--- config.mk ---
export PLATFORM = asap7
export DESIGN_NAME = ft232h_tx_arbiter_flat
export DESIGN_NICKNAME = d
export VERILOG_FILES = /design/src/rtl/ft232h_tx_arbiter_if.sv /design/src/rtl/ft232h_tx_arbiter.sv /design/src/flat_wrapper.sv
export SDC_FILE = /design/constraint.sdc
export NUM_CORES = 1
export LEC_CHECK = 0
export ABC_CLOCK_PERIOD_IN_PS = 420
export BUFFER_PORTS_ARGS = -buffer_cell BUFx2_ASAP7_75t_R
export CORE_MARGIN = 1.5
export CORE_UTILIZATION = 55
export CORNER = BC
export CTS_CLUSTER_SIZE = 16
export DETAILED_ROUTE_END_ITERATION = 7
export PLACE_DENSITY = 0.74
export SKIP_CTS_REPAIR_TIMING = 1
export SLEW_MARGIN = 20
export SYNTH_ARGS = -nofsm -noshare
export SYNTH_HDL_FRONTEND = slang
export SYNTH_SLANG_ARGS = --single-unit
--- constraint.sdc ---
# times in ps, capacitances in fF
create_clock -name clk_in -period 420 [get_ports clk_in]
set_input_delay 63 -clock clk_in [delete_from_list [all_inputs] [get_ports clk_in]]
set_output_delay 63 -clock clk_in [all_outputs]
set_load 2 [all_outputs]
--- src/rtl/ft232h_tx_arbiter_if.sv ---
// Channel-side and driver-side signals of the FT232H transmit arbiter.
// The slave modport is the arbiter's view; master is the producer/driver side.
interface ft232h_tx_arbiter_if #(
  parameter int unsigned NUM_CH = 4
);
  logic [8*NUM_CH-1:0] ch_data_in;
  logic [NUM_CH-1:0]   ch_valid_in;
  logic [NUM_CH-1:0]   ch_full_out;
  logic [NUM_CH-1:0]   ch_overflow_out;
  logic [7:0]          fifo_data_out;
  logic                fifo_data_valid_out;
  logic                fifo_ready_in;

  modport master (
    output ch_data_in,
    output ch_valid_in,
    output fifo_ready_in,
    input  ch_full_out,
    input  ch_overflow_out,
    input  fifo_data_out,
    input  fifo_data_valid_out
  );

  modport slave (
    input  ch_data_in,
    input  ch_valid_in,
    input  fifo_ready_in,
    output ch_full_out,
    output ch_overflow_out,
    output fifo_data_out,
    output fifo_data_valid_out
  );
endinterface

--- src/rtl/ft232h_tx_arbiter.sv ---
// Round-robin packetizer sharing one FT232H transmit path among NUM_CH byte producers.
// Each packet is a {channel, length} header byte followed by up to MAX_BURST payload bytes.
module ft232h_tx_arbiter #(
  parameter int unsigned NUM_CH     = 4,
  parameter int unsigned FIFO_DEPTH = 16,
  parameter int unsigned MAX_BURST  = 15
) (
  input logic              clk_in,
  input logic              nreset_in,
  ft232h_tx_arbiter_if.slave io_bus
);

  localparam int unsigned AW = $clog2(FIFO_DEPTH);
  localparam int unsigned CW = AW + 1;
  localparam int unsigned GW = (NUM_CH > 1) ? $clog2(NUM_CH) : 1;

  typedef enum logic [1:0] {StIdle, StHeader, StPayload} state_e;

  logic [7:0]        r_mem   [NUM_CH][FIFO_DEPTH];
  logic [AW-1:0]     r_wptr  [NUM_CH];
  logic [AW-1:0]     r_rptr  [NUM_CH];
  logic [CW-1:0]     r_count [NUM_CH];
  logic [CW-1:0]     w_count_d [NUM_CH];
  logic [NUM_CH-1:0] w_push, w_pop, w_full_now;
  logic [NUM_CH-1:0] r_full, r_ovf;

  state_e        r_state, w_state_d;
  logic [GW-1:0] r_gnt, w_gnt_d;
  logic [GW-1:0] r_rr_ptr, w_rr_ptr_d;
  logic [3:0]    r_len, w_len_d;
  logic [3:0]    r_rem, w_rem_d;
  logic          w_found;
  logic [GW-1:0] w_sel;
  logic [3:0]    w_len;
  logic [3:0]    w_gnt4;

  always_comb begin
    for (int k = 0; k < NUM_CH; k++) begin
      w_full_now[k] = (r_count[k] == CW'(FIFO_DEPTH));
      // A full FIFO drops the push even if it is popped in the same cycle.
      w_push[k] = io_bus.ch_valid_in[k] & ~w_full_now[k];
      w_pop[k]  = (r_state == StPayload) && io_bus.fifo_ready_in && (r_gnt == GW'(k));
      w_count_d[k] = r_count[k];
      if (w_push[k] && !w_pop[k]) begin
        w_count_d[k] = r_count[k] + 1'b1;
      end else if (w_pop[k] && !w_push[k]) begin
        w_count_d[k] = r_count[k] - 1'b1;
      end
    end
  end

  always_ff @(posedge clk_in) begin
    for (int k = 0; k < NUM_CH; k++) begin
      if (w_push[k]) begin
        r_mem[k][r_wptr[k]] <= io_bus.ch_data_in[8*k +: 8];
      end
    end
  end

  always_ff @(posedge clk_in) begin
    if (!nreset_in) begin
      for (int k = 0; k < NUM_CH; k++) begin
        r_wptr[k]  <= '0;
        r_rptr[k]  <= '0;
        r_count[k] <= '0;
      end
      r_full <= '0;
      r_ovf  <= '0;
    end else begin
      for (int k = 0; k < NUM_CH; k++) begin
        if (w_push[k]) begin
          r_wptr[k] <= r_wptr[k] + 1'b1;
        end
        if (w_pop[k]) begin
          r_rptr[k] <= r_rptr[k] + 1'b1;
        end
        r_count[k] <= w_count_d[k];
        r_full[k]  <= (w_count_d[k] == CW'(FIFO_DEPTH));
        if (io_bus.ch_valid_in[k] && w_full_now[k]) begin
          r_ovf[k] <= 1'b1;
        end
      end
    end
  end

  // Rotating priority scan starting at the round-robin pointer.
  always_comb begin
    int unsigned   idx;
    logic [GW-1:0] cand;
    idx     = 0;
    cand    = '0;
    w_found = 1'b0;
    w_sel   = '0;
    for (int unsigned i = 0; i < NUM_CH; i++) begin
      idx = 32'(r_rr_ptr) + i;
      if (idx >= NUM_CH) begin
        idx = idx - NUM_CH;
      end
      cand = GW'(idx);
      if (!w_found && (r_count[cand] != '0)) begin
        w_found = 1'b1;
        w_sel   = cand;
      end
    end
    w_len = (r_count[w_sel] > CW'(MAX_BURST)) ? 4'(MAX_BURST) : 4'(r_count[w_sel]);
  end

  always_ff @(posedge clk_in) begin
    if (!nreset_in) begin
      r_state  <= StIdle;
      r_gnt    <= '0;
      r_rr_ptr <= '0;
      r_len    <= '0;
      r_rem    <= '0;
    end else begin
      r_state  <= w_state_d;
      r_gnt    <= w_gnt_d;
      r_rr_ptr <= w_rr_ptr_d;
      r_len    <= w_len_d;
      r_rem    <= w_rem_d;
    end
  end

  always_comb begin
    w_state_d  = r_state;
    w_gnt_d    = r_gnt;
    w_rr_ptr_d = r_rr_ptr;
    w_len_d    = r_len;
    w_rem_d    = r_rem;
    unique case (r_state)
      StIdle: begin
        if (w_found) begin
          w_gnt_d   = w_sel;
          w_len_d   = w_len;
          w_state_d = StHeader;
        end
      end
      StHeader: begin
        if (io_bus.fifo_ready_in) begin
          w_rem_d   = r_len;
          w_state_d = StPayload;
        end
      end
      StPayload: begin
        if (io_bus.fifo_ready_in) begin
          w_rem_d = r_rem - 4'd1;
          if (r_rem == 4'd1) begin
            w_state_d  = StIdle;
            w_rr_ptr_d = (r_gnt == GW'(NUM_CH - 1)) ? '0 : r_gnt + 1'b1;
          end
        end
      end
      default: w_state_d = StIdle;
    endcase
  end

  assign w_gnt4 = 4'(r_gnt);

  always_comb begin
    io_bus.fifo_data_valid_out = 1'b0;
    io_bus.fifo_data_out       = 8'h00;
    unique case (r_state)
      StHeader: begin
        io_bus.fifo_data_valid_out = 1'b1;
        io_bus.fifo_data_out       = {w_gnt4, r_len};
      end
      StPayload: begin
        io_bus.fifo_data_valid_out = 1'b1;
        io_bus.fifo_data_out       = r_mem[r_gnt][r_rptr[r_gnt]];
      end
      default: ;
    endcase
  end

  assign io_bus.ch_full_out     = r_full;
  assign io_bus.ch_overflow_out = r_ovf;

endmodule

--- src/flat_wrapper.sv ---
// flat-port wrapper written by rule: the top's interface ports become plain ports
module ft232h_tx_arbiter_flat 
#(
  parameter int unsigned NUM_CH     = 4,
  parameter int unsigned FIFO_DEPTH = 16,
  parameter int unsigned MAX_BURST  = 15
)
  (clk_in, nreset_in, io_bus_ch_data_in, io_bus_ch_valid_in, io_bus_fifo_ready_in, io_bus_ch_full_out, io_bus_ch_overflow_out, io_bus_fifo_data_out, io_bus_fifo_data_valid_out);
  ft232h_tx_arbiter_if #(.NUM_CH(NUM_CH)) io_bus_i ();
  input logic clk_in;
  input logic nreset_in;
  input wire logic [$bits(io_bus_i.ch_data_in)-1:0] io_bus_ch_data_in;
  input wire logic [$bits(io_bus_i.ch_valid_in)-1:0] io_bus_ch_valid_in;
  input wire logic [$bits(io_bus_i.fifo_ready_in)-1:0] io_bus_fifo_ready_in;
  output wire logic [$bits(io_bus_i.ch_full_out)-1:0] io_bus_ch_full_out;
  output wire logic [$bits(io_bus_i.ch_overflow_out)-1:0] io_bus_ch_overflow_out;
  output wire logic [$bits(io_bus_i.fifo_data_out)-1:0] io_bus_fifo_data_out;
  output wire logic [$bits(io_bus_i.fifo_data_valid_out)-1:0] io_bus_fifo_data_valid_out;
  assign io_bus_i.ch_data_in = io_bus_ch_data_in;
  assign io_bus_i.ch_valid_in = io_bus_ch_valid_in;
  assign io_bus_i.fifo_ready_in = io_bus_fifo_ready_in;
  assign io_bus_ch_full_out = io_bus_i.ch_full_out;
  assign io_bus_ch_overflow_out = io_bus_i.ch_overflow_out;
  assign io_bus_fifo_data_out = io_bus_i.fifo_data_out;
  assign io_bus_fifo_data_valid_out = io_bus_i.fifo_data_valid_out;
  ft232h_tx_arbiter #(.NUM_CH(NUM_CH), .FIFO_DEPTH(FIFO_DEPTH), .MAX_BURST(MAX_BURST)) u_core (.clk_in(clk_in), .nreset_in(nreset_in), .io_bus(io_bus_i));
endmodule
==> out/results.tsv, run 1 <==
metric	value	unit
status	complete, but fails checks	
violations	setup timing	
fin_ws	-24.4	ps
ys.warnings.count	1	
wl_m4	1530	um
synthTopCellsByCount	AO21x1 (612), DFFHQNx1 (590), NOR2x1 (540)	
synth.distinct_cells	40	
multi_input_area	210	um^2
clkSinkCount	590	
fin_skew	11.8	ps
regToRegSetupSlack	111	ps
fin_area	427	um^2
wl_per_cell	3.23	um
min_period	444	ps
fill_cells	3601	
finalNonFillerCells	3339	
m3WireLength	5220	um
relSlewSlack	0.280	
vias_per_cell	8.90	
wl	10800	um
path_delay_family	compound AO/OA/AOI/OAI gates	
grt_pass1_wl	15000	um
slowest_delay	49	ps
crit_chain	BUFx6f > BUFx3 > OA21x2 > BUFx3 > AO32x1 > OR3x1 > OA211x2 > OA21x2 > OR3x1 > NAND3x1 > BUFx3	
die_h	30.2	um
hold_path_class	input pin to register	
cts-root-buf	BUFx8	
placed_area	402	um^2
busiest_layer	M2	
cp.arrival	381	ps
m3_usage	0.270	
drv_cap	0	
crit_fanout	23	
initialDrtViolationCount	761	
synth_top_area_share	0.423	
ys_ff_latch	590	
powerDensity	15900	nW/um^2
placeableCoreArea	733	um^2
hold_viol_final	0	
power.leakage	282	nW
portBuffers	55	
cp-start-kind	register	
grt_remaining_overflow	0	
layout.nets	3119	
drive_gt1_frac	0.197	
yosysTopAreaCell	DFFHQNx1	
clkTransAtPathRegs	13	ps
dr.pass1.iters	6	
synthToLayoutAreaGrowth	4.97	%
rsz0062_at_grt	yes	
setup_violations	8	
num_vias	29719	
die_w	30.2	um
placed_cells	3226	
dieArea	911	um^2
grtUsagem2	0.305	
seq_area	172	um^2
avgSynthCellArea	0.129	um^2
grt.total_usage	0.131	
ant_nets	0	
drc	0	
final_util	0.582	
core.rowCount	100	
cp_slowest_cell	DFFHQNx2	
syn-num-nets	3187	
clk_latency	78	ps
netlist_area	407	um^2
synthFlopType	DFFHQNx1	
synth.area.top_cells	DFFHQNx1 (42%), AO21x1 (13%), NOR2x1 (12%)	
crit_path_end_kind	primary output	
htree_levels	2	
cts_tree	built	
grt_max_degree	105	
fin_total_pwr	6.78	mW
first_global_vias	25287	
fmax	2.25	GHz
path_buf_inv	4	
synth.most_common_cell	AO21x1	
numCtsBuffers	42	
async_reset_ff_frac	0	
fin_crit_sh	1.06	
worstPathRequired	357	ps
use_m4	0.0337	
worstMarginPinSlew	230	ps
cp_common_cell	BUFx3	
io_pins	56	
start_util	0.554	
route.layer.m2.wl	3640	um
clockBufferDepth	3	
ys_seq_area_frac	0.423	
routabilityCongestion	0.632	
crit_type	register to primary output	
maxSlewViolCount	0	
n_antenna_cell	0	
post-place-ws	32.2	ps
synth_cells	3148	
dp_hpwl	7010	um
irDropWorstVdd	8.53	mV
[flip-flops by register name (all words and copies together), names as in the netlist, named ones only]
name                           flops
u_core.r_mem                     512
u_core.r_count                    20
u_core.r_rptr                     16
u_core.r_wptr                     16
u_core.io_bus.ch_full_out          4
u_core.io_bus.ch_overflow_out      4
u_core.r_len                       4
u_core.r_rem                       4
u_core.r_gnt                       2
u_core.r_rr_ptr                    2
u_core.r_state                     2
[layout make-up]
class	instances	share of cell area
tap	251	0.0171
sequential	590	0.403
multi-input combinational	2184	0.492
clock buffer	50	0.0319
timing repair inverter	1	0.000205
inverter	113	0.0118
timing repair buffer	148	0.0420
clock inverter	2	0.00178
[worst register-to-register path, stage by stage (launching register included)]
cell and delay [ps]:
DFFHQNx1 65, AND4x1 41, AO21x1 37, INVx1 28
AND3x1 24, AND3x1 53, NOR2x1 30, AO21x1 16
[per-layer routing]
layer  vias up  part of all wire
M7           -                 0
M6           0           0.00065
M5           5             0.036
M4         243              0.14
M3        2531              0.48
M2       16202              0.34
M1       10738                 -
[metrics by stage]
step	hold WS (ps)	setup TNS [ps]
3_5_place_dp	46.3	0
6_report	12.8	-166
2_1_floorplan	45.9	0
4_1_cts	7.09	-317
5_1_grt	9.28	-220
3_3_place_gp	46.2	0
[final timing paths]
path                                                          to                              from  cells after the start
worst max-delay path                     io_bus_fifo_data_out[0]                          register                     11
worst min-delay path            u_core.io_bus.ch_overflow_out[0]             io_bus_ch_valid_in[0]                      3
worst max register to register               u_core.r_mem[1][62]              u_core.r_count[1][0]                      7
worst min register to register  u_core.io_bus.ch_overflow_out[1]  u_core.io_bus.ch_overflow_out[1]                      2
[logic make-up after synthesis]
group,Yosys count,synth area share
AO/OA/AOI/OAI,990,0.248
flip-flops,590,0.423
AND/OR/NAND/NOR,1167,0.258
XOR/XNOR,27,0.0107
buffers and inverters,374,0.0609
[where the power goes]
part / internal, mW / leakage [nW] / switching [mW] / total, mW
combinational: 1.11 / 186 / 1.16 / 2.27
clock: 0.916 / 13.9 / 0.786 / 1.70
sequential: 2.58 / 82.2 / 0.226 / 2.81
total: 4.60 / 282 / 2.17 / 6.78
[cell usage in the layout, fill, tap and decap left out, types with 11 or more instances in the layout]
cell type,instances
AO21x1,612
DFFHQNx1,585
NOR2x1,540
AND3x1,263
OA21x2,132
INVx1,112
AND2x2,99
OR4x1,68
OR3x1,64
OA211x2,62
AO32x1,59
BUFx2,55
NAND2x1,53
BUFx16f,43
BUFx3,40
OR2x2,38
OAI21x1,33
AOI211x1,27
BUFx6f,25
XNOR2x2,23
AOI21x1,20
AO211x2,16
AND4x1,12
BUFx12f,11
Power figures use the tool's default switching activity.
==> run 2, diff against run 1 <==
--- a/config.mk
+++ b/config.mk
@@ -7,12 +7,14 @@
 export LEC_CHECK = 0
 export ABC_CLOCK_PERIOD_IN_PS = 420
 export BUFFER_PORTS_ARGS = -buffer_cell BUFx2_ASAP7_75t_R
+export CELL_PAD_IN_SITES_DETAIL_PLACEMENT = 1
+export CELL_PAD_IN_SITES_GLOBAL_PLACEMENT = 2
 export CORE_MARGIN = 1.5
-export CORE_UTILIZATION = 55
+export CORE_UTILIZATION = 46
 export CORNER = BC
 export CTS_CLUSTER_SIZE = 16
 export DETAILED_ROUTE_END_ITERATION = 7
-export PLACE_DENSITY = 0.74
+export PLACE_DENSITY = 0.87
 export SKIP_CTS_REPAIR_TIMING = 1
 export SLEW_MARGIN = 20
 export SYNTH_ARGS = -nofsm -noshare
==> out/results.tsv, run 2 (synthesis results as in run 1) <==
metric	value	unit
status	complete, but fails checks	
violations	setup timing	
seqPwrFrac	0.418	
setup_violations	8	
largest_reg_flops	512	
hold_start	io_bus_ch_valid_in[1]	
initialDrtViolationCount	748	
cp.arrival	397	ps
core.rowCount	109	
min_to	u_core.io_bus.ch_overflow_out[1]	
hold_depth	3	
drv_cap	0	
reg2reg_depth	7	
dp_hpwl	7760	um
layout.nets	3117	
start_util	0.465	
cp_slowest_cell	DFFHQNx2	
power.leakage	279	nW
routabilityCongestion	0.599	
powerDensity	15800	nW/um^2
min_period	460	ps
fmax	2.17	GHz
numCtsBuffers	42	
portBuffers	55	
fin_skew	8.72	ps
rr_endpoint	u_core.r_mem[1][93]	
cts-root-buf	BUFx8	
cp-start-kind	register	
vias_per_cell	8.79	
slowest_delay	46	ps
crit_type	register to primary output	
irDropWorstVdd	5.08	mV
placed_area	403	um^2
cts_tree	built	
n_antenna_cell	0	
clkSinkCount	590	
crit_fanout	38	
internal-power	4.55	mW
rsz0062_at_grt	yes	
die_h	32.7	um
maxSlewViolCount	0	
synthToLayoutAreaGrowth	4.53	%
power_frac_comb	0.331	
switchingPower	2.15	mW
worstPathRequired	357	ps
dieArea	1070	um^2
cp_common_cell	BUFx3	
crit_chain	BUFx6f > NAND2x1 > OA211x2 > BUFx3 > BUFx16f > AO32x1 > OR4x1 > OA221x2 > OA21x2 > OR3x1 > NAND3x1 > BUFx3	
placeableCoreArea	874	um^2
hold_path_class	input pin to register	
final_common_cell	AO21x1	
hold_viol_final	0	
drc	0	
switching_share	0.321	
placed_cells	3254	
drive_gt1_frac	0.196	
power_frac_clock	0.251	
grt_max_degree	108	
grt_pass1_wl	16300	um
die_w	32.7	um
relSlewSlack	0.166	
crit_path_end_kind	primary output	
worstMarginPinSlew	267	ps
regToRegSetupSlack	115	ps
first_global_vias	26512	
finalNonFillerCells	3358	
htree_levels	2	
num_vias	29532	
fin_area	425	um^2
wl	11600	um
r2r_start	u_core.r_count[1][0]	
grt_remaining_overflow	0	
dr.pass1.iters	4	
fin_crit_sh	1.09	
wl_per_cell	3.45	um
fin_ws	-39.8	ps
clkTransAtPathRegs	12	ps
clk_latency	76	ps
ant_nets	0	
clockBufferDepth	3	
io_pins	56	
grt.total_usage	0.122	
layout_common_cells	AO21x1 (610), DFFHQNx1 (586), NOR2x1 (540), AND3x1 (263), OA21x2 (132)	
run 2: stage by stage:
| step | hold WS, ps | power (mW) | utilization | setup TNS (ps) | worst slack, ps |
|---|---|---|---|---|---|
| 6_report | 14.4 | 6.70 | 0.486 | -278 | -39.8 |
| 5_1_grt | 11.4 | 6.84 | 0.486 | -349 | -45.7 |
| 4_1_cts | 8.38 | 6.52 | 0.477 | -374 | -53.1 |
| 3_5_place_dp | 47.0 | 4.89 | 0.461 | 0 | 21.5 |
| 3_3_place_gp | 46.3 | 4.87 | 0.461 | 0 | 36.2 |
| 2_1_floorplan | 45.9 | 4.56 | - | 0 | 107 |
run 2: layout make-up:
type	count	area [um^2]
fillers	5495	449
multi-input cells	2184	210
flip-flops and latches	590	172
repair buffers	147	16.3
clock buffers	50	13.6
well taps	273	7.96
inverters	113	4.99
clock inverters	1	0.146
run 2: power by group through the flow:
stage | Clock [mW] | Combinational (mW) | Sequential [mW]
finish | 1.68 | 2.22 | 2.80
global route | 1.75 | 2.28 | 2.82
global placement | 0 | 2.00 | 2.87
floorplan | 0 | 1.73 | 2.82
CTS | 1.69 | 2.02 | 2.81
detailed placement | 0 | 2.02 | 2.87
run 2: worst max path at each step:
stage | start | end | slack [ps] | cells past startpoint
2_1_floorplan | register | io_bus_fifo_data_out[5] | 107 | 11
3_3_place_gp | register | io_bus_fifo_data_out[3] | 36 | 10
3_5_place_dp | register | io_bus_fifo_data_out[3] | 21 | 10
4_1_cts | register | io_bus_fifo_data_out[3] | -53 | 10
5_1_grt | register | io_bus_fifo_data_out[3] | -46 | 13
6_report | register | io_bus_fifo_data_out[3] | -40 | 12
run 2: critical path: cells and delay by family (launching register included):
kind / cells / cell delay, ps
AOI/OAI and AO/OA: 4 / 104
and+or+nand+nor: 4 / 79
buffers and inverters: 4 / 72
DFF: 1 / 46
run 2: layer usage:
| layer | up-vias | GRT usage | routed length, um |
|---|---|---|---|
| M3 | 1805 | 0.250 | 5630 |
| M1 | 10733 | - | - |
| M7 | - | 0 | 0 |
| M6 | 0 | 0 | 0 |
| M5 | 0 | 0.0277 | 357 |
| M4 | 187 | 0.0302 | 1190 |
| M2 | 16807 | 0.286 | 4420 |
==> run 3, diff against run 2 <==
--- a/config.mk
+++ b/config.mk
@@ -5,7 +5,7 @@
 export SDC_FILE = /design/constraint.sdc
 export NUM_CORES = 1
 export LEC_CHECK = 0
-export ABC_CLOCK_PERIOD_IN_PS = 420
+export ABC_CLOCK_PERIOD_IN_PS = 565
 export BUFFER_PORTS_ARGS = -buffer_cell BUFx2_ASAP7_75t_R
 export CELL_PAD_IN_SITES_DETAIL_PLACEMENT = 1
 export CELL_PAD_IN_SITES_GLOBAL_PLACEMENT = 2
==> constraint.sdc (replaced) <==
# times in ps, capacitances in fF
create_clock -name clk_in -period 565 [get_ports clk_in]
set_input_delay 84.75 -clock clk_in [delete_from_list [all_inputs] [get_ports clk_in]]
set_output_delay 84.75 -clock clk_in [all_outputs]
set_load 2 [all_outputs]
==> out/results.tsv, run 3 (synthesis results as in run 1) <==
metric	value	unit
status	complete, but fails checks	
violations	setup timing	
grt_remaining_overflow	0	
drc	0	
powerDensity	11800	nW/um^2
start_util	0.465	
numCtsBuffers	42	
layout_common_cells	AO21x1 (611), DFFHQNx1 (588), NOR2x1 (540), AND3x1 (263), OA21x2 (132)	
dp_hpwl	7710	um
grt_pass1_wl	16300	um
worstMarginPinSlew	242	ps
reg2reg_depth	7	
hold_path_class	input pin to register	
clkSinkCount	590	
fin_ws	-4.69	ps
clk_latency	76	ps
ant_nets	0	
fmax	1.76	GHz
cp.arrival	485	ps
min_period	570	ps
cp-start-kind	register	
crit_path_end_kind	primary output	
relSlewSlack	0.244	
cts-root-buf	BUFx8	
fill_cells	5402	
io_pins	56	
setup_violations	2	
die_w	32.7	um
hold_viol_final	0	
final_util	0.478	
portBuffers	55	
clkTransAtPathRegs	12	ps
routabilityCongestion	0.598	
rsz0062_at_grt	no	
vias_per_cell	8.90	
maxSlewViolCount	0	
drv_cap	0	
largest_reg_flops	512	
worstPathRequired	480	ps
setup_tns	-7.86	ps
dieArea	1070	um^2
layout.nets	3062	
drive_gt1_frac	0.179	
final_common_cell	AO21x1	
htree_levels	2	
crit_type	register to primary output	
hold_depth	3	
first_global_vias	25949	
wl_per_cell	3.45	um
power.leakage	268	nW
initialDrtViolationCount	618	
grt.total_usage	0.123	
cts_tree	built	
grt_max_degree	135	
synthToLayoutAreaGrowth	2.69	%
irDropWorstVdd	4.26	mV
die_h	32.7	um
clockBufferDepth	3	
crit_fanout	85	
wl	11400	um
num_vias	29406	
placeableCoreArea	874	um^2
fin_crit_sh	1.01	
core.rowCount	109	
fin_skew	8.46	ps
dr.pass1.iters	4	
n_antenna_cell	0	
==> run 3: changes by cell type in the layout (fill, tap and decap cells not counted), sizes merged <==
cell  delta
BUF     -52
INV      -1
==> run 3: power by group <==
group / total, mW / switching [mW] / internal [mW]
logic: 1.54 / 0.825 / 0.716
registers: 2.09 / 0.173 / 1.92
clock network: 1.29 / 0.581 / 0.704
total: 4.92 / 1.58 / 3.34
==> run 3: worst max-delay path: stages, from the launching register on <==
cell and delay (ps):
DFFHQNx2 54, BUFx12f 19, NAND2x1 8, OA211x2 33, BUFx6f 19, AO32x1 60, OR4x1 34, OA221x2 24
OA21x2 18, OR3x1 23, NAND3x1 19, BUFx2 20
==> run 3: cell type report <==
| cell class | count | area [um^2] | area share |
|---|---|---|---|
| Multi-Input combinational cell | 2184 | 210 | 0.502 |
| Sequential cell | 590 | 172 | 0.412 |
| Clock buffer | 53 | 14.3 | 0.0342 |
| Timing Repair Buffer | 92 | 8.43 | 0.0202 |
| Tap cell | 273 | 7.96 | 0.0191 |
| Inverter | 113 | 4.97 | 0.0119 |
==> run 3: per-layer routing <==
layer	part of all wire	wire [um]	vias up	track usage
M7	0	0	-	0
M6	0	0	0	0
M5	0.020	224	2	0.0176
M4	0.10	1190	153	0.0304
M3	0.49	5560	1785	0.254
M2	0.39	4430	16841	0.293
M1	-	-	10625	-
==> run 3: worst paths after layout <==
kind	to	from	slack (ps)
hold reg to reg	u_core.r_rptr[0][3]	u_core.r_rptr[0][2]	47
setup / recovery	io_bus_fifo_data_out[3]	register	-5
setup reg to reg	u_core.r_mem[2][127]	u_core.r_count[2][0]	263
hold / removal	u_core.io_bus.ch_overflow_out[1]	io_bus_ch_valid_in[1]	35
==> run 3: through the flow <==
| stage | power, mW | instance area [um^2] | hold slack (ps) | cells | setup WS [ps] |
|---|---|---|---|---|---|
| floorplan | 3.39 | 407 | 45.9 | 3148 | 230 |
| global placement | 3.62 | 402 | 46.3 | 3241 | 87.5 |
| detailed placement | 3.63 | 402 | 46.4 | 3241 | 89.6 |
| CTS | 4.88 | 416 | 27.1 | 3294 | 9.31 |
| global route | 5.01 | 418 | 30.8 | 3305 | 0.927 |
| finish | 4.92 | 418 | 35.2 | 3305 | -4.69 |
